[src/rtl/ddr3_tg_pkg.sv]
// Shared constants for the DDR3 UI traffic generator: UI command codes, FSM encoding,
// LFSR polynomial/seed and the write/read-back data pattern (DDR3_TG_PRBS_EN selects PRBS data).
package ddr3_tg_pkg;

   localparam logic [2:0] CMD_WRITE = 3'b000;
   localparam logic [2:0] CMD_READ  = 3'b001;

   localparam logic [2:0] ST_IDLE    = 3'd0;
   localparam logic [2:0] ST_WRITE   = 3'd1;
   localparam logic [2:0] ST_READ    = 3'd2;
   localparam logic [2:0] ST_WAIT_RD = 3'd3;
   localparam logic [2:0] ST_DONE    = 3'd4;

   // Right-shifting Galois form of x^32 + x^22 + x^2 + x + 1
   localparam logic [31:0] LFSR_POLY    = 32'h8020_0003;
   localparam logic [15:0] LFSR_SEED_LO = 16'hACE1;

   function automatic logic [31:0] lfsr_step(input logic [31:0] s);
      return {1'b0, s[31:1]} ^ (s[0] ? LFSR_POLY : 32'h0);
   endfunction

   function automatic logic [31:0] lfsr_seed(input logic [15:0] pass);
      return {pass, LFSR_SEED_LO};
   endfunction

   function automatic logic [31:0] pattern(input logic [27:0] addr, input logic [15:0] pass,
                                           input logic [31:0] lfsr);
      logic unused_bits;
`ifdef DDR3_TG_PRBS_EN
      unused_bits = ^{addr, pass};
      return lfsr;
`else
      unused_bits = ^{pass[15:4], lfsr};
      return {pass[3:0], addr};
`endif
   endfunction

endpackage

[src/rtl/ddr3_tg_checker.sv]
// Read-back checker: tracks the expected address/pattern for each returned beat, counts beats
// and holds the sticky compare error plus the address of the first mismatch (DDR3_TG_PRBS_EN aware).
module ddr3_tg_checker
   import ddr3_tg_pkg::*;
#(
   parameter int                    ADDR_WIDTH     = 28,
   parameter int                    APP_DATA_WIDTH = 64,
   parameter logic [ADDR_WIDTH-1:0] START_ADDR     = '0,
   parameter int                    NUM_BURSTS     = 256,
   parameter int                    ADDR_STEP      = 8
) (
   input  logic                      clk,
   input  logic                      rst_n,
   input  logic                      start,
   input  logic                      active,
   input  logic [15:0]               pass,
   input  logic                      rd_valid,
   input  logic [APP_DATA_WIDTH-1:0] rd_data,
   output logic                      rd_last,
   output logic                      rd_mismatch,
   output logic                      cmp_err,
   output logic [ADDR_WIDTH-1:0]     err_addr
);

   localparam int                    REP      = APP_DATA_WIDTH / 32;
   localparam logic [15:0]           LAST_CNT = 16'(NUM_BURSTS - 1);
   localparam logic [ADDR_WIDTH-1:0] STEP     = ADDR_WIDTH'(ADDR_STEP);

   logic [ADDR_WIDTH-1:0]     exp_addr_q, exp_addr_d;
   logic [15:0]               rd_cnt_q, rd_cnt_d;
   logic                      err_q, err_d;
   logic [ADDR_WIDTH-1:0]     err_addr_q, err_addr_d;
   logic [31:0]               chk_lfsr;
   logic                      beat;
   logic [APP_DATA_WIDTH-1:0] exp_data;

`ifdef DDR3_TG_PRBS_EN
   logic [31:0] lfsr_q, lfsr_d;
   assign chk_lfsr = lfsr_q;
`else
   assign chk_lfsr = 32'h0;
`endif

   // Beats outside READ/WAIT_RD belong to an abandoned pass and are dropped
   assign beat        = active && rd_valid;
   assign exp_data    = {REP{pattern(exp_addr_q[27:0], pass, chk_lfsr)}};
   assign rd_mismatch = beat && (rd_data != exp_data);
   assign rd_last     = beat && (rd_cnt_q == LAST_CNT);
   assign cmp_err     = err_q;
   assign err_addr    = err_addr_q;

   always_comb begin
      exp_addr_d = exp_addr_q;
      rd_cnt_d   = rd_cnt_q;
      err_d      = err_q;
      err_addr_d = err_addr_q;
`ifdef DDR3_TG_PRBS_EN
      lfsr_d     = lfsr_q;
`endif
      if (start) begin
         exp_addr_d = START_ADDR;
         rd_cnt_d   = 16'd0;
`ifdef DDR3_TG_PRBS_EN
         lfsr_d     = lfsr_seed(pass);
`endif
      end else if (beat) begin
         exp_addr_d = exp_addr_q + STEP;
         rd_cnt_d   = rd_cnt_q + 16'd1;
`ifdef DDR3_TG_PRBS_EN
         lfsr_d     = lfsr_step(lfsr_q);
`endif
      end
      if (rd_mismatch) begin
         err_d = 1'b1;
         if (!err_q) err_addr_d = exp_addr_q;
      end
   end

   always_ff @(posedge clk) begin
      if (!rst_n) begin
         exp_addr_q <= '0;
         rd_cnt_q   <= 16'd0;
         err_q      <= 1'b0;
         err_addr_q <= '0;
`ifdef DDR3_TG_PRBS_EN
         lfsr_q     <= 32'h0;
`endif
      end else begin
         exp_addr_q <= exp_addr_d;
         rd_cnt_q   <= rd_cnt_d;
         err_q      <= err_d;
         err_addr_q <= err_addr_d;
`ifdef DDR3_TG_PRBS_EN
         lfsr_q     <= lfsr_d;
`endif
      end
   end

endmodule

[src/rtl/ddr3_traffic_gen.sv]
// DDR3 MIG UI traffic generator: writes a pattern over an address window, reads it back and
// checks it in numbered passes. DDR3_TG_PRBS_EN switches the address pattern to LFSR data.
module ddr3_traffic_gen
   import ddr3_tg_pkg::*;
#(
   parameter int                    ADDR_WIDTH     = 28,
   parameter int                    APP_DATA_WIDTH = 64,
   parameter int                    APP_MASK_WIDTH = 8,
   parameter logic [ADDR_WIDTH-1:0] START_ADDR     = '0,
   parameter int                    NUM_BURSTS     = 256,
   parameter int                    ADDR_STEP      = 8,
   parameter int                    STOP_ON_ERR    = 1
) (
   input  logic                      clk,
   input  logic                      rst_n,
   input  logic                      init_calib_complete,
   input  logic                      app_rdy,
   input  logic                      app_wdf_rdy,
   input  logic [APP_DATA_WIDTH-1:0] app_rd_data,
   input  logic                      app_rd_data_valid,
   input  logic                      app_rd_data_end,
   output logic [ADDR_WIDTH-1:0]     app_addr,
   output logic [2:0]                app_cmd,
   output logic                      app_en,
   output logic [APP_DATA_WIDTH-1:0] app_wdf_data,
   output logic                      app_wdf_end,
   output logic [APP_MASK_WIDTH-1:0] app_wdf_mask,
   output logic                      app_wdf_wren,
   output logic                      tg_compare_error,
   output logic [15:0]               pass_cnt,
   output logic [ADDR_WIDTH-1:0]     err_addr
);

   localparam int                    REP      = APP_DATA_WIDTH / 32;
   localparam logic [15:0]           LAST_CNT = 16'(NUM_BURSTS - 1);
   localparam logic [ADDR_WIDTH-1:0] STEP     = ADDR_WIDTH'(ADDR_STEP);

   logic [2:0]            state_q, state_d;
   logic [ADDR_WIDTH-1:0] cmd_addr_q, cmd_addr_d;
   logic [15:0]           cmd_cnt_q, cmd_cnt_d;
   logic [15:0]           pass_cnt_q, pass_cnt_d;
   logic [31:0]           gen_lfsr;
   logic                  wr_xfer, rd_xfer, last_cmd;
   logic                  chk_start, chk_active, rd_last, rd_mismatch, err_flag;
   logic                  unused_rd_end;

   assign unused_rd_end = app_rd_data_end;

`ifdef DDR3_TG_PRBS_EN
   logic [31:0] gen_lfsr_q, gen_lfsr_d;
   assign gen_lfsr = gen_lfsr_q;
`else
   assign gen_lfsr = 32'h0;
`endif

   // Handshake: app_en (with app_wdf_wren in WRITE) is held with stable address/data until the
   // cycle the controller's ready(s) are high; that cycle is the transfer, then the next beat shows.
   assign wr_xfer  = (state_q == ST_WRITE) && app_rdy && app_wdf_rdy;
   assign rd_xfer  = (state_q == ST_READ) && app_rdy;
   assign last_cmd = (cmd_cnt_q == LAST_CNT);

   always_comb begin
      state_d    = state_q;
      cmd_addr_d = cmd_addr_q;
      cmd_cnt_d  = cmd_cnt_q;
      pass_cnt_d = pass_cnt_q;
      chk_start  = 1'b0;
`ifdef DDR3_TG_PRBS_EN
      gen_lfsr_d = gen_lfsr_q;
      if (wr_xfer) gen_lfsr_d = lfsr_step(gen_lfsr_q);
`endif
      if (wr_xfer || rd_xfer) begin
         if (last_cmd) begin
            cmd_addr_d = START_ADDR;
            cmd_cnt_d  = 16'd0;
         end else begin
            cmd_addr_d = cmd_addr_q + STEP;
            cmd_cnt_d  = cmd_cnt_q + 16'd1;
         end
      end
      case (state_q)
         ST_IDLE: begin
            if (init_calib_complete) begin
               state_d    = ST_WRITE;
               cmd_addr_d = START_ADDR;
               cmd_cnt_d  = 16'd0;
`ifdef DDR3_TG_PRBS_EN
               gen_lfsr_d = lfsr_seed(pass_cnt_q);
`endif
            end
         end
         ST_WRITE: begin
            if (wr_xfer && last_cmd) begin
               state_d   = ST_READ;
               chk_start = 1'b1;
            end
         end
         ST_READ: begin
            if (rd_xfer && last_cmd) state_d = ST_WAIT_RD;
         end
         ST_WAIT_RD: begin
            if (rd_last) begin
               pass_cnt_d = pass_cnt_q + 16'd1;
               if ((STOP_ON_ERR != 0) && (err_flag || rd_mismatch)) begin
                  state_d = ST_DONE;
               end else begin
                  state_d    = ST_WRITE;
                  cmd_addr_d = START_ADDR;
                  cmd_cnt_d  = 16'd0;
`ifdef DDR3_TG_PRBS_EN
                  gen_lfsr_d = lfsr_seed(pass_cnt_d);
`endif
               end
            end
         end
         ST_DONE: begin
            state_d = ST_DONE;
         end
         default: state_d = ST_IDLE;
      endcase
   end

   always_ff @(posedge clk) begin
      if (!rst_n) begin
         state_q    <= ST_IDLE;
         cmd_addr_q <= '0;
         cmd_cnt_q  <= 16'd0;
         pass_cnt_q <= 16'd0;
`ifdef DDR3_TG_PRBS_EN
         gen_lfsr_q <= 32'h0;
`endif
      end else begin
         state_q    <= state_d;
         cmd_addr_q <= cmd_addr_d;
         cmd_cnt_q  <= cmd_cnt_d;
         pass_cnt_q <= pass_cnt_d;
`ifdef DDR3_TG_PRBS_EN
         gen_lfsr_q <= gen_lfsr_d;
`endif
      end
   end

   assign chk_active = (state_q == ST_READ) || (state_q == ST_WAIT_RD);

   ddr3_tg_checker #(
      .ADDR_WIDTH     (ADDR_WIDTH),
      .APP_DATA_WIDTH (APP_DATA_WIDTH),
      .START_ADDR     (START_ADDR),
      .NUM_BURSTS     (NUM_BURSTS),
      .ADDR_STEP      (ADDR_STEP)
   ) u_checker (
      .clk         (clk),
      .rst_n       (rst_n),
      .start       (chk_start),
      .active      (chk_active),
      .pass        (pass_cnt_q),
      .rd_valid    (app_rd_data_valid),
      .rd_data     (app_rd_data),
      .rd_last     (rd_last),
      .rd_mismatch (rd_mismatch),
      .cmp_err     (err_flag),
      .err_addr    (err_addr)
   );

   assign app_en           = (state_q == ST_WRITE) || (state_q == ST_READ);
   assign app_cmd          = (state_q == ST_READ) ? CMD_READ : CMD_WRITE;
   assign app_addr         = cmd_addr_q;
   assign app_wdf_wren     = (state_q == ST_WRITE);
   assign app_wdf_end      = app_wdf_wren;
   assign app_wdf_mask     = '0;
   assign app_wdf_data     = app_wdf_wren ? {REP{pattern(cmd_addr_q[27:0], pass_cnt_q, gen_lfsr)}}
                                          : '0;
   assign tg_compare_error = err_flag;
   assign pass_cnt         = pass_cnt_q;

endmodule

[config.mk]
export PLATFORM = ihp-sg13g2
export DESIGN_NAME = ddr3_traffic_gen
export DESIGN_NICKNAME = d
export VERILOG_FILES = /design/src/rtl/ddr3_tg_pkg.sv /design/src/rtl/ddr3_tg_checker.sv /design/src/rtl/ddr3_traffic_gen.sv
export SDC_FILE = /design/constraint.sdc
export NUM_CORES = 1
export LEC_CHECK = 0
export ABC_AREA = 1
export BUFFER_PORTS_ARGS = -buffer_cell sg13g2_buf_2
export CAP_MARGIN = 20
export CORE_MARGIN = 17
export CORE_UTILIZATION = 48
export CTS_CLUSTER_DIAMETER = 120
export CTS_CLUSTER_SIZE = 4
export DETAILED_ROUTE_END_ITERATION = 7
export PLACE_DENSITY = 0.74
export SLEW_MARGIN = 20
export SYNTH_ARGS = -nofsm -noshare
export SYNTH_HDL_FRONTEND = slang
export SYNTH_HIERARCHICAL = 1
export SYNTH_SLANG_ARGS = --single-unit
[constraint.sdc]
create_clock -name clk -period 5.7 [get_ports clk]
set_clock_uncertainty 0.15 [all_clocks]
set_input_delay 0.57 -clock clk [delete_from_list [all_inputs] [get_ports clk]]
set_output_delay 0.57 -clock clk [all_outputs]
set_load 0.03 [all_outputs]
==> out/results.tsv, run 1 <==
metric	value	unit
CTS HTree Levels	5	
Clk Tree Root Cell	buf_8	
max-slew violations	0	
Compound-Gate Fraction of Synth Area	5.97	%
clock sinks	130	
Setup TNS	0	ns
Yosys warnings	4	
DIE AREA	40800	sq um
Worst slew margin	83.2	%
vias in the first global route	7245	
failing checks	max-fanout violations	
status	complete, but fails checks	
Req. time, crit path	5.79	ns
CTS tree	done	
leakage	0.684	uW
Post-Synthesis Cells	1022	
vias per cell	5.29	
Die H	202	um
max-fanout violation count	1	
Hold Crit Class	reg2reg	
area grow syn2layout	30.5	%
via count	7317	
clock latency on the worst-skew pair	0.36	ns
initial DRC count	383	
CTS buffer count	49	
measured slew at the worst slew-check pin	0.421	ns
pre-CTS WS	2.73	ns
main combinational cell family by area after synthesis	simple AND/OR/NAND/NOR gates	
Fin Hold WS	0.141	ns
Post-route DRC	0	
drt first pass iters	4	
MaxCap Viol Count	0	
Hold Violations, Final	0	
post-route cell area	17700	sq um
initial core utilization	49.7	%
Final GP Congestion	0.603	
DRT antenna net count	0	
maximum clock path buffer count	3	
Final #Nets	1453	
global-route wire length before repair	47.1	mm
# diodes	0	
Setup WS post-layout	2.95	ns
Core Region	27200	sq um
largest net degree at the start of global routing	17	
Syn Area/Cell	13.2	sq um
Setup Viol. Count Final	0	
Post-Route WL	30.6	mm
PortBufs	207	
site row count	43	
Netlist cell types	29	
Max Fclk	0.363	GHz
Metal2 WL	15.1	mm
Crit. End Element	register	
final period utilization	48.3	%
Netlist Area Pre-Place	13500	sq um
initial antenna violation count	0	
RSZ-0062 raised after global routing	false	
critical path class	reg2reg	
cts repair resizes	0	
DR WL/cell	22.1	um
layout cell share with drive strength beyond 1	20.9	%
Well Taps	0	
Post-CTS Setup Bufs	0	
xor-xnor portion of the synthesized cell area	1.72	%
Seq/Total Area, Yosys	47.1	%
chip width	202	um
simple-gate share of the synthesized area	35.7	%
DP HPWL	24.9	mm
PD cells	161	nW/um^2
Metal3 WL	14.1	mm
gr ovfl total	0	
highest routed layer	Metal4	
# IOs	222	
non-filler cells, final	1382	
mux cell area share after synthesis	0	%
Crit Path Max Fanout	8	
Yosys reg bits	130	
maximum resistive drop on vdd	3.61	mV
Inst Count DP	1331	
clock-pin slew on the worst setup and hold paths	0.02	ns
cts hold-fix bufs	0	
type of origin of the critical path	register	
Worst Path Arrival	2.84	ns
placed inst area	16100	sq um
Final min period	2.75	ns
Total GRT Usage	9.93	%
wire length on Metal4	1.41	mm
[flip-flops by register name (all words and copies together), names as in the netlist]
register,flops
pass_cnt,16
app_addr,28
u_checker/err_addr,25
u_checker/cmp_err,1
state_q,3
cmd_cnt_q,16
u_checker/exp_addr_q,25
u_checker/rd_cnt_q,16
[logic make-up (layout without fill, tap and decap cells)]
family | after synthesis | count (layout)
compound gates | 86 | 86
simple gates | 580 | 580
other cells | 4 | 143
flops | 130 | 130
xor+xnor | 16 | 16
buf+inv | 206 | 427
[cell usage after synthesis, drive strengths merged]
library cell	instances	area [sq um]
nand3b	1	12.7
nor2	228	1670
nand2b	10	90.7
inv	137	751
xor2	7	102
tielo	2	14.5
a22oi	6	65.1
dfrbpq	130	6370
buf	69	508
nand4	34	370
tiehi	2	14.5
xnor2	9	131
and2	3	27.2
nand2	148	1110
and3	2	25.4
o21ai	49	445
nor3	105	1040
nand3	21	191
a21oi	28	254
nor2b	18	174
nor4	10	120
a221oi	3	43.5
[per-stage QoR]
stage                     utilization (%)  power (uW)
after global placement               59.3        1680
after floorplan                         -        1560
after CTS                            64.8        2860
final                                64.8        2840
after detailed placement             59.3        1680
after global routing                 64.8        2950
[worst max-delay path: stages (launching register included)]
cell and delay, ns:
dfrbpq_1 0.25, inv_1 0.18, a22oi_1 0.12, nand3_1 0.10
nor2_1 0.09, nand2_1 0.06, nor2_1 0.08, nand2_1 0.17
nand2_1 0.14, inv_1 0.05, nor2_1 0.13, a21oi_1 0.10
nor2_1 0.07, nor2_1 0.05, inv_1 0.15, nor2_1 0.22
inv_1 0.09, buf_1 0.17, buf_1 0.18, nor3_1 0.07
[cell type report]
type                            instances  area (sq um)
Tie cell                              143          1040
Timing Repair Buffer                  239          2110
Clock buffer                           49          1500
Multi-Input combinational cell        682          5870
Inverter                              137           751
Fill cell                            1491          9580
Clock inverter                          2          10.9
Sequential cell                       130          6370
[cell usage in the layout (no fill, tap or decap), types with 10 or more instances in the layout]
| master | instances |
|---|---|
| tiehi | 130 |
| o21ai_1 | 49 |
| dfrbpq_1 | 130 |
| buf_1 | 32 |
| nand3_1 | 21 |
| a21oi_1 | 28 |
| buf_2 | 207 |
| nor3_2 | 12 |
| nor2b_1 | 15 |
| nor3_1 | 93 |
| nand4_1 | 34 |
| buf_8 | 33 |
| tielo | 13 |
| nand2_1 | 139 |
| buf_16 | 16 |
| nor2_1 | 223 |
| nand2b_1 | 10 |
| inv_1 | 136 |
[routing by layer]
metal   vias up  track usage (%)
Metal3      206             16.3
Metal4        0           0.0433
Metal1     3925                -
Metal5        -                0
Metal2     3186             24.3
[power breakdown]
part | internal [uW] | switching [uW] | total (uW)
Clock | 831 | 334 | 1170
Combinational | 111 | 242 | 353
Sequential | 1300 | 19.5 | 1320
[path summary, 6_finish.rpt]
path / slack [ns] / cells after the start / start / end
worst min-delay path: 0.14 / 2 / app_addr[0] / app_addr[0]
worst max register to register: 2.95 / 19 / u_checker/exp_addr_q[25] / cmd_cnt_q[8]
worst max-delay path: 2.95 / 19 / u_checker/exp_addr_q[25] / cmd_cnt_q[8]
worst min register to register: 0.14 / 2 / app_addr[0] / app_addr[0]
(Power assumes the default switching activity.)
==> inputs of run 2 (changes only) <==
==> constraint.sdc (replaced) <==
create_clock -name clk -period 2.7 [get_ports clk]
set_clock_uncertainty 0.15 [all_clocks]
set_input_delay 0.27 -clock clk [delete_from_list [all_inputs] [get_ports clk]]
set_output_delay 0.27 -clock clk [all_outputs]
set_load 0.03 [all_outputs]
==> out/results.tsv, run 2 (synthesis gave the netlist of run 1 again) <==
metric	value	unit	change
status	complete, but fails checks		unchanged
failing checks	max-fanout violations		unchanged
max-fanout violation count	1		unchanged
leakage	0.684	uW	about the same
most frequent cells in the layout	nor2_1 (223), buf_2 (207), nand2_1 (139)		unchanged
cts hold-fix bufs	1		was 0
r2r worst-path depth	20		was 19
global-route wire length before repair	47.5	mm	was 47.1 mm
Total GRT Usage	9.95	%	was 9.93%
DP HPWL	25.2	mm	was 24.9 mm
FF-to-FF End	pass_cnt[11]		was cmd_cnt_q[8]
Post-route DRC	0		unchanged
Max Fclk	0.425	GHz	was 0.363 GHz
# IOs	222		unchanged
most common cell after layout, fill and taps aside	nor2_1		unchanged
Setup WS post-layout	0.348	ns	was 2.95 ns
vias in the first global route	7384		was 7,245
initial antenna violation count	0		unchanged
CTS HTree Levels	5		unchanged
worst hold start	app_rdy		was app_addr[0]
Hold Violations, Final	0		unchanged
DRT antenna net count	0		unchanged
Final GP Congestion	0.605		was 0.603
filler cell count	1457		was 1,491
chip width	202	um	unchanged
Critical path buffers and inverters	3		was 6
Final #Nets	1460		was 1,453
Tot Pwr	6010	uW	was 2840 uW
DR WL/cell	22.0	um	was 22.1 um
Hold Crit Class	in2reg		was reg2reg
Setup TNS	0	ns	unchanged
final period utilization	87.1	%	was 48.3%
CP dominant cell by count	nand2_2		was nor2_1
MaxCap Viol Count	0		unchanged
largest net degree at the start of global routing	17		unchanged
Top delay family on crit path	simple AND/OR/NAND/NOR gates		unchanged
CP max stage delay	0.22	ns	was 0.25 ns
Worst Path Arrival	2.44	ns	was 2.84 ns
Slowest-stage cell, CP	dfrbpq_1		unchanged
initial core utilization	49.7	%	unchanged
Cell Chain, Critical Path	inv_2, nor2_2, nand2_2, nor2_1, nand2_1, nor2_1, inv_1, nor2_2, inv_2, nor3_2, nand2_1, nor2b_2, nand2_2, nor2b_2, nand2_2, nor2_2, nand2_2, nor2b_2, nor2_1, nor3_2		was inv_1, a22oi_1, nand3_1, nor2_1, nand2_1, nor2_1, nand2_1, nand2_1, inv_1, nor2_1, a21oi_1, nor2_1, nor2_1, inv_1, nor2_1, inv_1, buf_1, buf_1, nor3_1
measured slew at the worst slew-check pin	0.342	ns	was 0.421 ns
critical path class	reg2reg		unchanged
clock sinks	130		unchanged
Die H	202	um	unchanged
CTS tree	done		unchanged
clock-pin slew on the worst setup and hold paths	0.03	ns	was 0.02 ns
max reg flops	28		unchanged
via count	7335		was 7,317
Req. time, crit path	2.78	ns	was 5.79 ns
pre-CTS WS	0.351	ns	was 2.73 ns
Final min period	2.35	ns	was 2.75 ns
CTS buffer count	49		unchanged
PortBufs	207		unchanged
PD cells	339	nW/um^2	was 161 nW/um^2
type of origin of the critical path	register		unchanged
Hold Path End	state_q[2]		was app_addr[0]
# diodes	0		unchanged
vias per cell	5.28		was 5.29
Worst slew margin	86.4	%	was 83.2%
non-filler cells, final	1389		was 1,382
initial DRC count	346		was 383
WHS Path Cells	5		was 2
Setup Viol. Count Final	0		unchanged
cts repair resizes	0		unchanged
maximum resistive drop on vdd	5.61	mV	was 3.61 mV
area grow syn2layout	30.9	%	was 30.5%
gr ovfl total	0		unchanged
RSZ-0062 raised after global routing	false		unchanged
reg-to-reg slack, setup	0.35	ns	was 2.95 ns
Clk Tree Root Cell	buf_8		unchanged
Crit. End Element	register		unchanged
max-slew violations	0		unchanged
clock latency on the worst-skew pair	0.37	ns	was 0.36 ns
DIE AREA	40800	sq um	unchanged
maximum clock path buffer count	3		unchanged
site row count	43		unchanged
Inst Count DP	1337		was 1,331
Post-Route WL	30.6	mm	about the same
Post-CTS Setup Bufs	0		unchanged
r2r startpoint	state_q[1]		was u_checker/exp_addr_q[25]
Crit Path Max Fanout	8		unchanged
layout cell share with drive strength beyond 1	20.8	%	was 20.9%
drt first pass iters	4		unchanged
Core Region	27200	sq um	unchanged
Well Taps	0		unchanged
[run 2: cell count changes in the layout (fill, tap and decap cells not counted), sizes merged]
cell         previous run  this run
buf                   288       294
dlygate4sd3             0         1
[run 2: worst max-delay path by stage]
stage | to | slack [ns] | depth (start not counted) | from
after detailed placement | pass_cnt[11] | 0.35 | 20 | state_q[1]
after global placement | pass_cnt[11] | 0.41 | 20 | state_q[1]
final | pass_cnt[11] | 0.35 | 20 | state_q[1]
after CTS | pass_cnt[11] | 0.32 | 20 | state_q[1]
after floorplan | pass_cnt[11] | 0.71 | 20 | state_q[1]
after global routing | pass_cnt[11] | 0.08 | 20 | state_q[1]
[run 2: layout make-up]
cell class                 count  area, sq um  share of cell area (%)
clock buffer                  49         1500                    8.49
sequential                   130         6370                    36.0
tie                          143         1040                    5.86
timing repair buffer         246         2170                    12.3
inverter                     137          751                    4.24
clock inverter                 2         10.9                  0.0615
multi-input combinational    682         5870                    33.1
[run 2: power by group]
group	switching (uW)	internal, uW
Clock	709	1750
Sequential	39.5	2750
Combinational	514	241
[run 2: layer usage]
layer   track usage, %  share of wire, %  up-vias  wire length (um)
Metal4          0.0649               3.8        2              1150
Metal2            24.5                50     3232             15400
Metal1               -                 -     3929                 -
Metal5               0             0.065        -                20
Metal3            16.2                46      172             14000
[run 2: through the flow]
stage                     hold slack, ns  area (sq um)  utilization, %
after floorplan                    0.124         14500               -
after global placement             0.126         16200            59.4
after detailed placement           0.128         16200            59.4
after CTS                         0.0238         17700            65.0
after global routing              0.0408         17700            65.0
final                             0.0474         17700            65.0
[run 2: tightest hold or removal path: cells and delay by family]
kind            cells  cell delay, ns
buf+inv             1            0.07
compound gates      1            0.08
simple gates        3            0.11
==> inputs of run 3 (changes only) <==
--- a/config.mk
+++ b/config.mk
@@ -13,9 +13,8 @@
 export CTS_CLUSTER_DIAMETER = 120
 export CTS_CLUSTER_SIZE = 4
 export DETAILED_ROUTE_END_ITERATION = 7
-export PLACE_DENSITY = 0.74
+export PLACE_DENSITY = 0.75
 export SLEW_MARGIN = 20
 export SYNTH_ARGS = -nofsm -noshare
 export SYNTH_HDL_FRONTEND = slang
-export SYNTH_HIERARCHICAL = 1
 export SYNTH_SLANG_ARGS = --single-unit
==> out/results.tsv, run 3 <==
metric	value	unit	change
Netlist Area Pre-Place	13200	sq um	was 13,500 sq um
Post-Synthesis Cells	961		was 1,022
Crit Path Max Fanout	5		was 8
Final #Nets	1385		was 1,460
type of origin of the critical path	register		unchanged
vias per cell	5.26		was 5.28
max-fanout violation count	1		unchanged
final period utilization	87.2	%	was 87.1%
max-slew violations	0		unchanged
status	complete, but fails checks		unchanged
pre-CTS WS	0.268	ns	was 0.351 ns
commonest register cell after synthesis	dfrbpq_1		unchanged
Setup WS post-layout	0.346	ns	was 0.348 ns
# IOs	222		unchanged
Worst slew margin	84.0	%	was 86.4%
Hold Violations, Final	0		unchanged
max reg flops	28		unchanged
mux cell area share after synthesis	0	%	unchanged
Well Taps	0		unchanged
Worst Path Arrival	2.43	ns	was 2.44 ns
initial core utilization	49.0	%	was 49.7%
CP max stage delay	0.26	ns	was 0.22 ns
post-route cell area	17200	sq um	was 17,700 sq um
Yosys warnings	1		was 4
clock sinks	130		unchanged
failing checks	max-fanout violations		unchanged
Compound-Gate Fraction of Synth Area	7.85	%	was 5.97%
CTS tree	done		unchanged
vias in the first global route	6981		was 7,384
Slowest-stage cell, CP	nor4_2		was dfrbpq_1
Inst Count DP	1261		was 1,337
Hold Crit Class	in2reg		unchanged
layout cell share with drive strength beyond 1	20.6	%	was 20.8%
Setup TNS	0	ns	unchanged
critical path class	reg2reg		unchanged
site row count	43		unchanged
worst hold start	init_calib_complete		was app_rdy
DR WL/cell	22.9	um	was 22.0 um
PortBufs	207		unchanged
area grow syn2layout	31.0	%	was 30.9%
initial DRC count	339		was 346
CP dominant cell by count	nand3_1		was nand2_2
gr ovfl total	0		unchanged
Final min period	2.35	ns	about the same
most frequent cells in the layout	buf_2 (208), nor2_1 (170), inv_1 (145)		was nor2_1 (223), buf_2 (207), nand2_1 (139)
Core Region	26800	sq um	was 27,200 sq um
DRT antenna net count	0		unchanged
clock latency on the worst-skew pair	0.37	ns	about the same
leakage	0.696	uW	was 0.684 uW
crit path from	state_q[2]		was state_q[1]
measured slew at the worst slew-check pin	0.401	ns	was 0.342 ns
Post-Route WL	30.1	mm	was 30.6 mm
Max Fclk	0.425	GHz	about the same
largest net degree at the start of global routing	17		unchanged
Final GP Congestion	0.575		was 0.605
# diodes	0		unchanged
via count	6917		was 7,335
initial antenna violation count	0		unchanged
maximum resistive drop on vdd	9.71	mV	was 5.61 mV
clock-pin slew on the worst setup and hold paths	0.02	ns	was 0.03 ns
Post-route DRC	0		unchanged
Top delay family on crit path	simple AND/OR/NAND/NOR gates		unchanged
Seq/Total Area, Yosys	48.4	%	was 47.1%
Total GRT Usage	9.93	%	was 9.95%
filler cell count	1409		was 1,457
Setup Viol. Count Final	0		unchanged
most frequent cells after synthesis	nor2_1 (170), inv_1 (143), dfrbpq_1 (130), nor3_1 (88), nand2_1 (85)		was nor2_1 (223), nand2_1 (139), inv_1 (134), dfrbpq_1 (130), nor3_1 (93)
DIE AREA	39800	sq um	was 40,800 sq um
Yosys reg bits	130		unchanged
Synth top area share	48.4	%	was 47.1%
DP HPWL	24.5	mm	was 25.2 mm
Critical path buffers and inverters	1		was 3
Tot Pwr	5830	uW	was 6010 uW
non-filler cells, final	1314		was 1,389
Cell Chain, Critical Path	inv_2, nand2_1, nor2_2, nand3_1, o21ai_1, nand3_1, nor4_2, nand3_1, nor3_2, nand3_1, nor2_1, nor2_1, nor3_1		was inv_2, nor2_2, nand2_2, nor2_1, nand2_1, nor2_1, inv_1, nor2_2, inv_2, nor3_2, nand2_1, nor2b_2, nand2_2, nor2b_2, nand2_2, nor2_2, nand2_2, nor2b_2, nor2_1, nor3_2
maximum clock path buffer count	3		unchanged
global-route wire length before repair	45.8	mm	was 47.5 mm
Crit. End Element	register		unchanged
simple-gate share of the synthesized area	29.8	%	was 35.7%
most common cell after layout, fill and taps aside	buf_2		was nor2_1
Area contributors post-synth	dfrbpq_1 (48%), nor2_1 (9.4%), nor3_1 (6.1%)		was dfrbpq_1 (47%), nor2_1 (12%), nand2_1 (7.5%)
CTS buffer count	49		unchanged
chip width	200	um	was 202 um
PD cells	338	nW/um^2	was 339 nW/um^2
drt first pass iters	5		was 4
Req. time, crit path	2.78	ns	about the same
Netlist cell types	30		was 29
main combinational cell family by area after synthesis	simple AND/OR/NAND/NOR gates		unchanged
r2r startpoint	state_q[2]		was state_q[1]
placed inst area	15700	sq um	was 16,200 sq um
CTS HTree Levels	5		unchanged
area leader, netlist	dfrbpq_1		unchanged
most common cell in the netlist	nor2_1		unchanged
RSZ-0062 raised after global routing	false		unchanged
xor-xnor portion of the synthesized cell area	3.20	%	was 1.72%
Syn Area/Cell	13.7	sq um	was 13.2 sq um
MaxCap Viol Count	0		unchanged
Die H	200	um	was 202 um
Clk Tree Root Cell	buf_8		unchanged
==> run 3: where the power goes <==
part | internal (uW) | switching [uW]
combinational | 184 | 424
sequential | 2730 | 32.1
clock | 1750 | 706
==> run 3: final cells by class <==
class	instances	area [sq um]	share of cell area, %
sequential	130	6370	36.9
tie	143	1040	6.02
clock inverter	2	10.9	0.0631
inverter	145	793	4.60
multi-input combinational	603	5380	31.2
timing repair buffer	242	2140	12.4
clock buffer	49	1500	8.72
==> run 3: tightest hold or removal path, stage by stage <==
cell,delay [ns]
buf_2,0.06
nor2_1,0.04
a21oi_1,0.04
inv_1,0.05
o21ai_1,0.09
a21oi_1,0.03
==> run 3: what timing repair did <==
| action | CTS | global route |
|---|---|---|
| hold buffers | 1 | 0 |
| endpoints found under the setup margin | 0 | 2 |
| setup buffers | 0 | 1 |
| endpoints found under the hold margin | 3 | 0 |
| gates resized for setup | 0 | 0 |
==> run 3: through the flow <==
| stage | hold slack (ns) | util, % |
|---|---|---|
| after detailed placement | 0.128 | 58.5 |
| after global routing | 0.100 | 64.2 |
| after floorplan | 0.131 | - |
| after CTS | 0.0847 | 64.2 |
| final | 0.0939 | 64.2 |
| after global placement | 0.125 | 58.5 |
==> run 3: metal layers <==
layer	GRT usage (%)	wire length, um	vias to the layer above
Metal3	15.3	12600	156
Metal2	25.4	16700	3034
Metal5	0	0	-
Metal4	0.123	868	0
Metal1	-	-	3727
==> run 3: final timing paths <==
check	depth (start not counted)	endpoint	slack, ns
worst max-delay path	13	app_addr[27]	0.35
worst min-delay path	6	state_q[1]	0.09
worst max register to register	13	app_addr[27]	0.35
worst min register to register	2	u_checker.err_addr[10]	0.13
==> run 3: logic make-up after synthesis <==
| family | Yosys count |
|---|---|
| buffers and inverters | 226 |
| AO/OA/AOI/OAI | 107 |
| flip-flops | 130 |
| other | 2 |
| XOR/XNOR | 29 |
| AND/OR/NAND/NOR | 467 |
